**src/rtl/pipe_datapath_if.sv**
```systemverilog
// Decode-field / result bundle between the external controller (master) and pipe_datapath (slave).
interface pipe_datapath_if #(
  parameter int WIDTH = 16,
  parameter int NREG  = 8,
  parameter int IMMW  = 8,
  parameter int PCW   = 16
);
  localparam int RW = $clog2(NREG);

  logic             stall;
  logic             validD;
  logic [RW-1:0]    raD, rbD, rdD;
  logic [IMMW-1:0]  immD;
  logic             alusrcD;
  logic [3:0]       aluctlD;
  logic             regwriteD;
  logic [1:0]       brtypeD;
  logic [PCW-1:0]   pc;
  logic             redirect;
  logic [WIDTH-1:0] aluoutE;
  logic             S, Z, C, V;
  logic             wbvalid;
  logic [RW-1:0]    wbaddr;
  logic [WIDTH-1:0] wbdata;

  modport master (
    output stall, validD, raD, rbD, rdD, immD, alusrcD, aluctlD, regwriteD, brtypeD,
    input  pc, redirect, aluoutE, S, Z, C, V, wbvalid, wbaddr, wbdata
  );

  modport slave (
    input  stall, validD, raD, rbD, rdD, immD, alusrcD, aluctlD, regwriteD, brtypeD,
    output pc, redirect, aluoutE, S, Z, C, V, wbvalid, wbaddr, wbdata
  );
endinterface

```
**src/rtl/pipe_datapath.sv**
```systemverilog
// Three-stage (decode/execute/writeback) datapath: regfile with write-through,
// WB->EX forwarding, ALU with registered SZCV flags, branch redirect with one-slot flush.
module pipe_datapath #(
  parameter int WIDTH = 16,
  parameter int NREG  = 8,
  parameter int IMMW  = 8,
  parameter int PCW   = 16
) (
  input  logic           clk,
  input  logic           reset,
  pipe_datapath_if.slave bus
);
  localparam int RW  = $clog2(NREG);
  localparam int SHW = $clog2(WIDTH);
  localparam int MSB = WIDTH - 1;

  localparam logic [3:0] OP_ADD = 4'd0, OP_SUB = 4'd1, OP_AND = 4'd2, OP_OR  = 4'd3,
                         OP_XOR = 4'd4, OP_SLL = 4'd5, OP_SRL = 4'd6, OP_SRA = 4'd7,
                         OP_MOV = 4'd8;

  typedef struct packed {
    logic             valid;
    logic [PCW-1:0]   pc;
    logic [WIDTH-1:0] a;
    logic [WIDTH-1:0] b;
    logic [IMMW-1:0]  imm;
    logic [RW-1:0]    ra;
    logic [RW-1:0]    rb;
    logic [RW-1:0]    rd;
    logic             alusrc;
    logic [3:0]       aluctl;
    logic             regwrite;
    logic [1:0]       brtype;
  } idEx_t;

  typedef struct packed {
    logic             valid;
    logic             regwrite;
    logic [RW-1:0]    rd;
    logic [WIDTH-1:0] data;
  } exWb_t;

  idEx_t                      idEx;
  exWb_t                      exWb;
  logic [NREG-1:0][WIDTH-1:0] rf;
  logic [PCW-1:0]             pc;
  logic                       flgS, flgZ, flgC, flgV;

  logic             wbValid, issue, taken, redirect, flagOp, cOut, vOut;
  logic [WIDTH-1:0] rdA, rdB, srcA, fwdB, srcB, immE, aluOut;
  logic [WIDTH:0]   ext;
  logic [SHW-1:0]   sh;
  logic [PCW-1:0]   target;

  assign wbValid = exWb.valid & exWb.regwrite;

  // Decode read: a same-cycle WB write to the address wins over the array
  assign rdA   = (wbValid && exWb.rd == bus.raD) ? exWb.data : rf[bus.raD];
  assign rdB   = (wbValid && exWb.rd == bus.rbD) ? exWb.data : rf[bus.rbD];
  assign issue = bus.validD & ~bus.stall & ~redirect;

  always_ff @(posedge clk or negedge reset) begin
    if (!reset) idEx <= '0;
    else begin
      idEx.valid <= issue;
      if (issue) begin
        idEx.pc       <= pc;
        idEx.a        <= rdA;
        idEx.b        <= rdB;
        idEx.imm      <= bus.immD;
        idEx.ra       <= bus.raD;
        idEx.rb       <= bus.rbD;
        idEx.rd       <= bus.rdD;
        idEx.alusrc   <= bus.alusrcD;
        idEx.aluctl   <= bus.aluctlD;
        idEx.regwrite <= bus.regwriteD;
        idEx.brtype   <= bus.brtypeD;
      end
    end
  end

  // EX operands: the instruction in WB is one older and may not be in the ID/EX copy yet
  assign immE = WIDTH'($signed(idEx.imm));
  assign srcA = (wbValid && exWb.rd == idEx.ra) ? exWb.data : idEx.a;
  assign fwdB = (wbValid && exWb.rd == idEx.rb) ? exWb.data : idEx.b;
  assign srcB = idEx.alusrc ? immE : fwdB;
  assign sh   = srcB[SHW-1:0];

  always_comb begin
    ext    = '0;
    aluOut = '0;
    cOut   = 1'b0;
    vOut   = 1'b0;
    flagOp = 1'b1;
    case (idEx.aluctl)
      OP_ADD: begin
        ext    = {1'b0, srcA} + {1'b0, srcB};
        aluOut = ext[MSB:0];
        cOut   = ext[WIDTH];
        vOut   = (srcA[MSB] == srcB[MSB]) && (aluOut[MSB] != srcA[MSB]);
      end
      OP_SUB: begin
        ext    = {1'b0, srcA} + {1'b0, ~srcB} + (WIDTH+1)'(1);
        aluOut = ext[MSB:0];
        cOut   = ext[WIDTH];
        vOut   = (srcA[MSB] != srcB[MSB]) && (aluOut[MSB] != srcA[MSB]);
      end
      OP_AND: aluOut = srcA & srcB;
      OP_OR:  aluOut = srcA | srcB;
      OP_XOR: aluOut = srcA ^ srcB;
      // Shifts run one bit wider so the last bit shifted out lands in the spare bit
      OP_SLL: begin
        ext    = {1'b0, srcA} << sh;
        aluOut = ext[MSB:0];
        cOut   = ext[WIDTH];
      end
      OP_SRL: begin
        ext    = {srcA, 1'b0} >> sh;
        aluOut = ext[WIDTH:1];
        cOut   = ext[0];
      end
      OP_SRA: begin
        ext    = $signed({srcA, 1'b0}) >>> sh;
        aluOut = ext[WIDTH:1];
        cOut   = ext[0];
      end
      OP_MOV: aluOut = srcB;
      default: flagOp = 1'b0;
    endcase
  end

  always_comb begin
    taken = 1'b0;
    case (idEx.brtype)
      2'd1:    taken = 1'b1;
      2'd2:    taken = flgZ;
      2'd3:    taken = flgS;
      default: taken = 1'b0;
    endcase
  end

  assign redirect = idEx.valid & taken;
  assign target   = idEx.pc + PCW'(1) + PCW'($signed(idEx.imm));

  always_ff @(posedge clk or negedge reset) begin
    if (!reset)             pc <= '0;
    else if (redirect)      pc <= target;
    else if (!bus.stall)    pc <= pc + PCW'(1);
  end

  always_ff @(posedge clk or negedge reset) begin
    if (!reset) {flgS, flgZ, flgC, flgV} <= '0;
    else if (idEx.valid && flagOp && idEx.brtype == 2'd0)
      {flgS, flgZ, flgC, flgV} <= {aluOut[MSB], aluOut == '0, cOut, vOut};
  end

  always_ff @(posedge clk or negedge reset) begin
    if (!reset) exWb <= '0;
    else begin
      exWb.valid    <= idEx.valid;
      exWb.regwrite <= idEx.regwrite;
      exWb.rd       <= idEx.rd;
      exWb.data     <= aluOut;
    end
  end

  always_ff @(posedge clk or negedge reset) begin
    if (!reset)       rf <= '0;
    else if (wbValid) rf[exWb.rd] <= exWb.data;
  end

  assign bus.pc       = pc;
  assign bus.redirect = redirect;
  assign bus.aluoutE  = aluOut;
  assign bus.S        = flgS;
  assign bus.Z        = flgZ;
  assign bus.C        = flgC;
  assign bus.V        = flgV;
  assign bus.wbvalid  = wbValid;
  assign bus.wbaddr   = exWb.rd;
  assign bus.wbdata   = exWb.data;
endmodule

```
**src/flat_wrapper.sv**
```systemverilog
// flat-port wrapper written by rule: the top's interface ports become plain ports
module pipe_datapath_flat 
#(
  parameter int WIDTH = 16,
  parameter int NREG  = 8,
  parameter int IMMW  = 8,
  parameter int PCW   = 16
)
  (clk, reset, bus_stall, bus_validD, bus_raD, bus_rbD, bus_rdD, bus_immD, bus_alusrcD, bus_aluctlD, bus_regwriteD, bus_brtypeD, bus_pc, bus_redirect, bus_aluoutE, bus_S, bus_Z, bus_C, bus_V, bus_wbvalid, bus_wbaddr, bus_wbdata);
  pipe_datapath_if #(.WIDTH(WIDTH), .NREG(NREG), .IMMW(IMMW), .PCW(PCW)) bus_i ();
  input  logic clk;
  input  logic reset;
  input wire logic [$bits(bus_i.stall)-1:0] bus_stall;
  input wire logic [$bits(bus_i.validD)-1:0] bus_validD;
  input wire logic [$bits(bus_i.raD)-1:0] bus_raD;
  input wire logic [$bits(bus_i.rbD)-1:0] bus_rbD;
  input wire logic [$bits(bus_i.rdD)-1:0] bus_rdD;
  input wire logic [$bits(bus_i.immD)-1:0] bus_immD;
  input wire logic [$bits(bus_i.alusrcD)-1:0] bus_alusrcD;
  input wire logic [$bits(bus_i.aluctlD)-1:0] bus_aluctlD;
  input wire logic [$bits(bus_i.regwriteD)-1:0] bus_regwriteD;
  input wire logic [$bits(bus_i.brtypeD)-1:0] bus_brtypeD;
  output wire logic [$bits(bus_i.pc)-1:0] bus_pc;
  output wire logic [$bits(bus_i.redirect)-1:0] bus_redirect;
  output wire logic [$bits(bus_i.aluoutE)-1:0] bus_aluoutE;
  output wire logic [$bits(bus_i.S)-1:0] bus_S;
  output wire logic [$bits(bus_i.Z)-1:0] bus_Z;
  output wire logic [$bits(bus_i.C)-1:0] bus_C;
  output wire logic [$bits(bus_i.V)-1:0] bus_V;
  output wire logic [$bits(bus_i.wbvalid)-1:0] bus_wbvalid;
  output wire logic [$bits(bus_i.wbaddr)-1:0] bus_wbaddr;
  output wire logic [$bits(bus_i.wbdata)-1:0] bus_wbdata;
  assign bus_i.stall = bus_stall;
  assign bus_i.validD = bus_validD;
  assign bus_i.raD = bus_raD;
  assign bus_i.rbD = bus_rbD;
  assign bus_i.rdD = bus_rdD;
  assign bus_i.immD = bus_immD;
  assign bus_i.alusrcD = bus_alusrcD;
  assign bus_i.aluctlD = bus_aluctlD;
  assign bus_i.regwriteD = bus_regwriteD;
  assign bus_i.brtypeD = bus_brtypeD;
  assign bus_pc = bus_i.pc;
  assign bus_redirect = bus_i.redirect;
  assign bus_aluoutE = bus_i.aluoutE;
  assign bus_S = bus_i.S;
  assign bus_Z = bus_i.Z;
  assign bus_C = bus_i.C;
  assign bus_V = bus_i.V;
  assign bus_wbvalid = bus_i.wbvalid;
  assign bus_wbaddr = bus_i.wbaddr;
  assign bus_wbdata = bus_i.wbdata;
  pipe_datapath #(.WIDTH(WIDTH), .NREG(NREG), .IMMW(IMMW), .PCW(PCW)) u_core (.clk(clk), .reset(reset), .bus(bus_i));
endmodule
```
**config.mk**
```make
export PLATFORM = asap7
export DESIGN_NAME = pipe_datapath_flat
export DESIGN_NICKNAME = d
export VERILOG_FILES = /design/src/rtl/pipe_datapath_if.sv /design/src/rtl/pipe_datapath.sv /design/src/flat_wrapper.sv
export SDC_FILE = /design/constraint.sdc
export NUM_CORES = 1
export LEC_CHECK = 0
export BUFFER_PORTS_ARGS = -buffer_cell BUFx2_ASAP7_75t_R
export CORE_ASPECT_RATIO = 0.9
export CORE_UTILIZATION = 35
export CORNER = BC
export CTS_CLUSTER_DIAMETER = 30
export CTS_CLUSTER_SIZE = 12
export DETAILED_ROUTE_END_ITERATION = 16
export GPL_TIMING_DRIVEN = 0
export HOLD_SLACK_MARGIN = 10.0
export SLEW_MARGIN = 0
export SYNTH_ARGS = -nofsm -noshare
export SYNTH_HDL_FRONTEND = slang
export SYNTH_SLANG_ARGS = --single-unit
export TNS_END_PERCENT = 30
```
**constraint.sdc**
```tcl
# times in ps, capacitances in fF
create_clock -name clk -period 700 [get_ports clk]
set_input_delay 70 -clock clk [delete_from_list [all_inputs] [get_ports clk]]
set_output_delay 70 -clock clk [all_outputs]
set_load 1 [all_outputs]
```
==> Yosys cells after proc, flatten, opt, wreduce, memory -nomap -nowiden <==
Cells that the tools add are included.
{ "word_totals": {"ff_bits": 243, "latch_bits": 0, "mem_bits_rw": 0, "rom_bits": 0, "input_bits": 29, "mem_count": 0} }
{ "op_classes": {"addsub": 6, "multipliers": 0, "div": 0, "n_lt_le_gt_ge": 4, "eq_ne": 20, "shift": 3, "n_mux": 19, "bitwise": 10, "n_reduce_logical": 13} }
{ "op_table": {"columns": ["cell", "n"], "rows": [
  ["16-bit two-way mux", 10],
  ["16-bit case mux with 9 select lines", 1],
  ["128-bit bitwise mux", 1],
  ["16-bit binary-select mux with 3-bit select", 2],
  ["16-bit demux with 3-bit select", 1],
  ["16-bit by 16-bit adder with 17-bit output", 2],
  ["16-bit by 1-bit adder with 16-bit output, second input constant", 2],
  ["17-bit by 1-bit adder with 17-bit output, second input constant", 1],
  ["16-bit by 4-bit left shift with 17-bit output", 1],
  ["17-bit by 4-bit >> shifter with 17-bit output", 1],
  ["17-bit by 4-bit >>> shifter with 17-bit output", 1],
  ["16-bit adder", 1],
  ["16-bit bitwise AND", 1],
  ["4-bit by 3-bit equality test with 1-bit output, second input constant", 4],
  ["16-bit zero test", 1],
  ["16-bit NOT", 1],
  ["16-bit OR", 1],
  ["16-bit bitwise XOR", 1],
  ["3-bit equality test", 4],
  ["3-bit by 4-bit less-than comparator with 1-bit output, second input constant", 3],
  ["1-bit logical AND", 9],
  ["9-bit OR reduction", 1],
  ["4-bit by 2-bit equality test with 1-bit output, second input constant", 2],
  ["1-bit case mux with 5 select lines", 1],
  ["other kinds (15)", 22]
]} }

==> Logic depth before layout (Yosys ltp) <==
{ "depth": {"ltp_word": 10, "ltp_mapped": 21} }

==> Least setup slack after synthesis <==
Ideal clock, no wire load.
{ "synth_path": {"kind": "reg-to-output", "from": "reg u_core.exWb, in the netlist u_core.bus.wbaddr[2]", "to": "out bus_aluoutE[15]", "arrival_ps": 464.1, "slack_ps": 165.9, "stages_incl_launch_ff": 19, "path_buffers": 2, "cell_sequence": "DFFASRHQNx1 -> BUFx6f -> XNOR2x1 -> BUFx3 -> AND5x2 -> AOI21x1 -> XNOR2x1 -> OR4x1 -> OA211x2 -> OR5x1 -> OA211x2 -> OAI22x1 -> FAx1 -> INVx1 -> AO222x2 -> AOI211x1 -> AND4x1 -> OA211x2 -> INVx1"} }
{ "synth_via": {"elab_chain_len": 8} }
{ "synth_lines": {"columns": ["element", "line_no", "source"], "rows": [
  ["from (decl)", "pipe_datapath.sv:44", "exWb_t exWb;"],
  ["3-bit equality test", "pipe_datapath.sv:85", "assign fwdB = (wbValid && exWb.rd == idEx.rb) ? exWb.data : idEx.b;"],
  ["1-bit logical AND", "pipe_datapath.sv:85", null],
  ["16-bit two-way mux", "pipe_datapath.sv:85", null],
  ["16-bit two-way mux", "pipe_datapath.sv:86", "assign srcB = idEx.alusrc ? immE : fwdB;"],
  ["16-bit NOT", "pipe_datapath.sv:103", "ext = {1'b0, srcA} + {1'b0, ~srcB} + (WIDTH+1)'(1);"],
  ["16-bit by 16-bit adder with 17-bit output", "pipe_datapath.sv:103", null],
  ["17-bit by 1-bit adder with 17-bit output", "pipe_datapath.sv:103", null],
  ["16-bit case mux with 9 select lines *", "pipe_datapath.sv:95", "case (idEx.aluctl)"],
  ["to (decl)", "flat_wrapper.sv:25", "output wire logic [$bits(bus_i.aluoutE)-1:0] bus_aluoutE;"]
]} }
Mark *: on every way between the ends. The rest lies on a longest branch, timed or not.

==> Final worst setup path <==
{ "layout_path": {"from": "reg u_core.exWb, in the netlist u_core.bus.wbaddr[0]", "to": "out bus_aluoutE[15]"} }
The elaborated chain is that of the path after synthesis.

==> flow_summary.toml <==
[status]
status = "finished clean"

[critical_path]
end_kind = "output pin"
worst-r2r-setup-slack_ps = 119
critPathMaxFanout = 10
cp.arrival_ps = 620
critPathRequiredTime_ps = 630
crit_slowest_cell = "DFFASRHQNx1"
cp-start-kind = "register"
r2r_start = "u_core.bus.wbaddr[0]$_DFF_PN0_"
timing.rr.end = "u_core.bus.Z$_DFFE_PN0P_"
crit_buf_inv = 6
r2r_cells = 20
slowest_delay_ps = 57
worstSetupPathType = "register to output pin"
cp_top_family = "compound AO/OA/AOI/OAI gates"
path_cells = "BUFx3 -> XOR2x2 -> OR4x2 -> BUFx6f -> BUFx6f -> AO211x2 -> AO21x1 -> AND2x2 -> OR4x1 -> OR5x1 -> OA211x2 -> OAI22x1 -> FAx1 -> INVx1 -> AO222x2 -> AOI211x1 -> AND4x1 -> OA211x2 -> INVx1 -> BUFx2"

[sta]
period_share = 0.985
finalHoldViolCount = 0
finalMaxSlewViolations = 0
period_minus_slack_ps = 690
setup_tns_ps = 0
setup_slack_ps = 10.2
relSlewSlack = 0.470
fmax_ghz = 1.45
skew_ps = 11.2
rsz0062_at_grt = "no"
whs_ps = 11.6
setup_viol = 0
tightestPinTransition_ps = 170

[pwr]
clkPwrFrac = 0.147
p_sw_frac = 0.404
p_int_uw = 2080
seq_power_share = 0.283
p_leak_uw = 0.179
power_density_nw_per_um2 = 11000
power.net_switching_uw = 1410
ir_worst_vdd_uv = 2860
p_comb_frac = 0.571

[floorplanning]
core_um2 = 803
die_h_um = 29.1
start_util = 0.355
rows = 99
die_w_um = 32.1
io_pins = 86
die-area_um2 = 933

[placement]
portBuffers = 81
dpl.hpwl_um = 6850
place_congestion = 0.629
dp.cells = 2803
pre_cts_slack_ps = 92.6

[final_layout]
nNetsFinal = 2637
stdcell_count = 2850
layout-drive-gt1-share = 0.378
area_growth_pct = 11.9
antenna_cells = 0

[grt]
grt_pass1_wl_um = 12600
grt_max_degree = 86
grt.overflow.total = 0
grtUsageTotal = 0.108
grt_pass1_vias = 20400

[min_path]
worstHoldPathType = "input pin to register"
min_to = "u_core.idEx[10]$_DFFE_PN0P_"
whs_path_depth = 2
min-delay-start = "bus_rdD[2]"

[synth]
ys_seq_area_frac = 0.323
ys_ff_latch = 243
syn_area_um2 = 285
synth_area_per_cell_um2 = 0.128
synthDistinctLibCells = 57
postSynth.asyncResetShare = 1.00
synth-main-ff-cell = "DFFASRHQNx1"
synth_cells = 2230
yosys_warnings = 1

[routing]
routedWlPerCell_um = 3.07
drc_errors = 0
final_antenna_net_count = 0
vias = 23900
wl_um = 8740
first_pass_iters = 4
drt_iter0_drc = 644
routed_via_density = 8.39

[clock_tree]
cts.sinks = 243
cts_buffers = 24
path_clk_slew_ps = 12
cts-root-buf = "BUFx8"
insertion_delay_ps = 77
cts_tree = "built"
htreeDepth = 1
clk_path_buf_depth = 3
ctsResizeCount = 0

[run]
cap_violations = 0
## layout by cell type, fill, tap and decap left out, types with 84 or more instances in the layout
cell         synthesis  layout
AND2x2             125     125
AND3x1              85      85
AO21x1             214     214
BUFx2              166     262
DFFASRHQNx1        243     243
INVx1              175     175
NAND2x1            288     288
OA211x2            155     155
OA21x2             181     181
OR3x1               84      84
TIEHIx1              1     243
## stage by stage
| step | area, um2 | total power (uW) | utilization |
|---|---|---|---|
| detailed placement | 309 | 2960 | 0.386 |
| global route | 319 | 3600 | 0.398 |
| global placement | 309 | 2950 | 0.385 |
| finish | 319 | 3500 | 0.398 |
| CTS | 319 | 3480 | 0.397 |
| floorplan | 296 | 2600 | - |
## flip-flops by register name (all words and copies together), names as in the netlist
register / flops
u_core.bus.V: 1
u_core.rf: 128
u_core.bus.S: 1
u_core.bus.C: 1
u_core.idEx: 74
u_core.bus.wbaddr: 3
u_core.bus.pc: 16
u_core.bus.wbdata: 16
u_core.bus.Z: 1
u_core.exWb: 2
## layout make-up
| cell class | instances | area [um2] |
|---|---|---|
| clock buffers | 24 | 7.26 |
| multi-input cells | 1614 | 170 |
| inverters | 178 | 7.89 |
| flip-flops and latches | 243 | 92.1 |
| clock inverters | 2 | 0.729 |
| repair buffers | 104 | 8.19 |
| fillers | 3962 | 484 |
| plain buffers | 194 | 15.2 |
| well taps | 248 | 7.23 |
| tie cells | 243 | 10.6 |
## power groups by stage
| stage | Sequential, uW | Clock (uW) | Combinational (uW) |
|---|---|---|---|
| floorplan | 953 | 0 | 1650 |
| finish | 989 | 512 | 1990 |
| global route | 1000 | 534 | 2060 |
| detailed placement | 995 | 0 | 1960 |
| global placement | 1000 | 0 | 1950 |
| CTS | 988 | 518 | 1970 |
## synth_stat cells (4+ instances only)
cell type      n  share of area
BUFx4f         4         0.0016
BUFx3         10         0.0031
FAx1           6         0.0043
INVx1        175          0.027
NAND2x1      288          0.088
OR2x2         54          0.017
AOI211x1      21          0.013
NOR3x1         4         0.0023
OA21x2       181          0.065
OR3x1         84          0.026
BUFx6f         7         0.0036
OA211x2      155          0.063
OA31x2         5         0.0038
XNOR2x2       44          0.025
AOI21x1       57          0.023
OR4x1         17         0.0061
AND4x1        18         0.0064
NOR2x1        34          0.010
AO33x2         5         0.0026
AND3x1        85          0.026
OAI21x1       25          0.010
MAJx2         30          0.014
AND2x2       125          0.038
BUFx2        166          0.042
AO211x2        5         0.0041
DFFASRHQNx1  243           0.32
XOR2x2        26          0.015
AO221x1       28          0.014
AOI22x1        5         0.0026
AND5x1        34          0.014
AOI221x1      13         0.0093
BUFx5          4         0.0016
AO21x1       214          0.066
AO32x1        13         0.0053
## kinds of logic (layout without fill, tap and decap cells)
family | after synthesis | after routing | synth area share
AND/OR/NAND/NOR | 761 | 761 | 0.243
XOR/XNOR | 73 | 73 | 0.0412
flip-flops | 243 | 243 | 0.323
buffers and inverters | 372 | 502 | 0.0811
AO/OA/AOI/OAI | 744 | 744 | 0.293
other | 1 | 243 | 0.000153
adder cells (fa/ha/maj) | 36 | 36 | 0.0181
## worst max-delay path by stage
stage | start | to | depth (start not counted)
6_report | u_core.bus.wbaddr[0]$_DFF_PN0_ | bus_aluoutE[15] | 20
4_1_cts | u_core.bus.wbaddr[0]$_DFF_PN0_ | bus_aluoutE[15] | 18
2_1_floorplan | u_core.bus.wbaddr[2]$_DFF_PN0_ | bus_aluoutE[15] | 18
5_1_grt | u_core.bus.wbaddr[0]$_DFF_PN0_ | bus_aluoutE[15] | 20
3_3_place_gp | u_core.bus.wbaddr[2]$_DFF_PN0_ | bus_aluoutE[15] | 19
3_5_place_dp | u_core.bus.wbaddr[2]$_DFF_PN0_ | bus_aluoutE[15] | 19
## what timing repair did
item                                    4_1_cts  5_1_grt
endpoints found under the setup margin        0        1
hold buffers                                 15        1
endpoints found under the hold margin        21        1
setup buffers                                 0        5
## layer usage
layer  GRT usage  vias up  wire length [um]
M6             0        0                 0
M3         0.212     1881              4130
M5        0.0183        2               216
M4        0.0252      200              1050
M1             -     8293                 -
M7             0        -                 0
M2         0.270    13500              3340
Note: power is estimated with default switching activity, not from simulation.
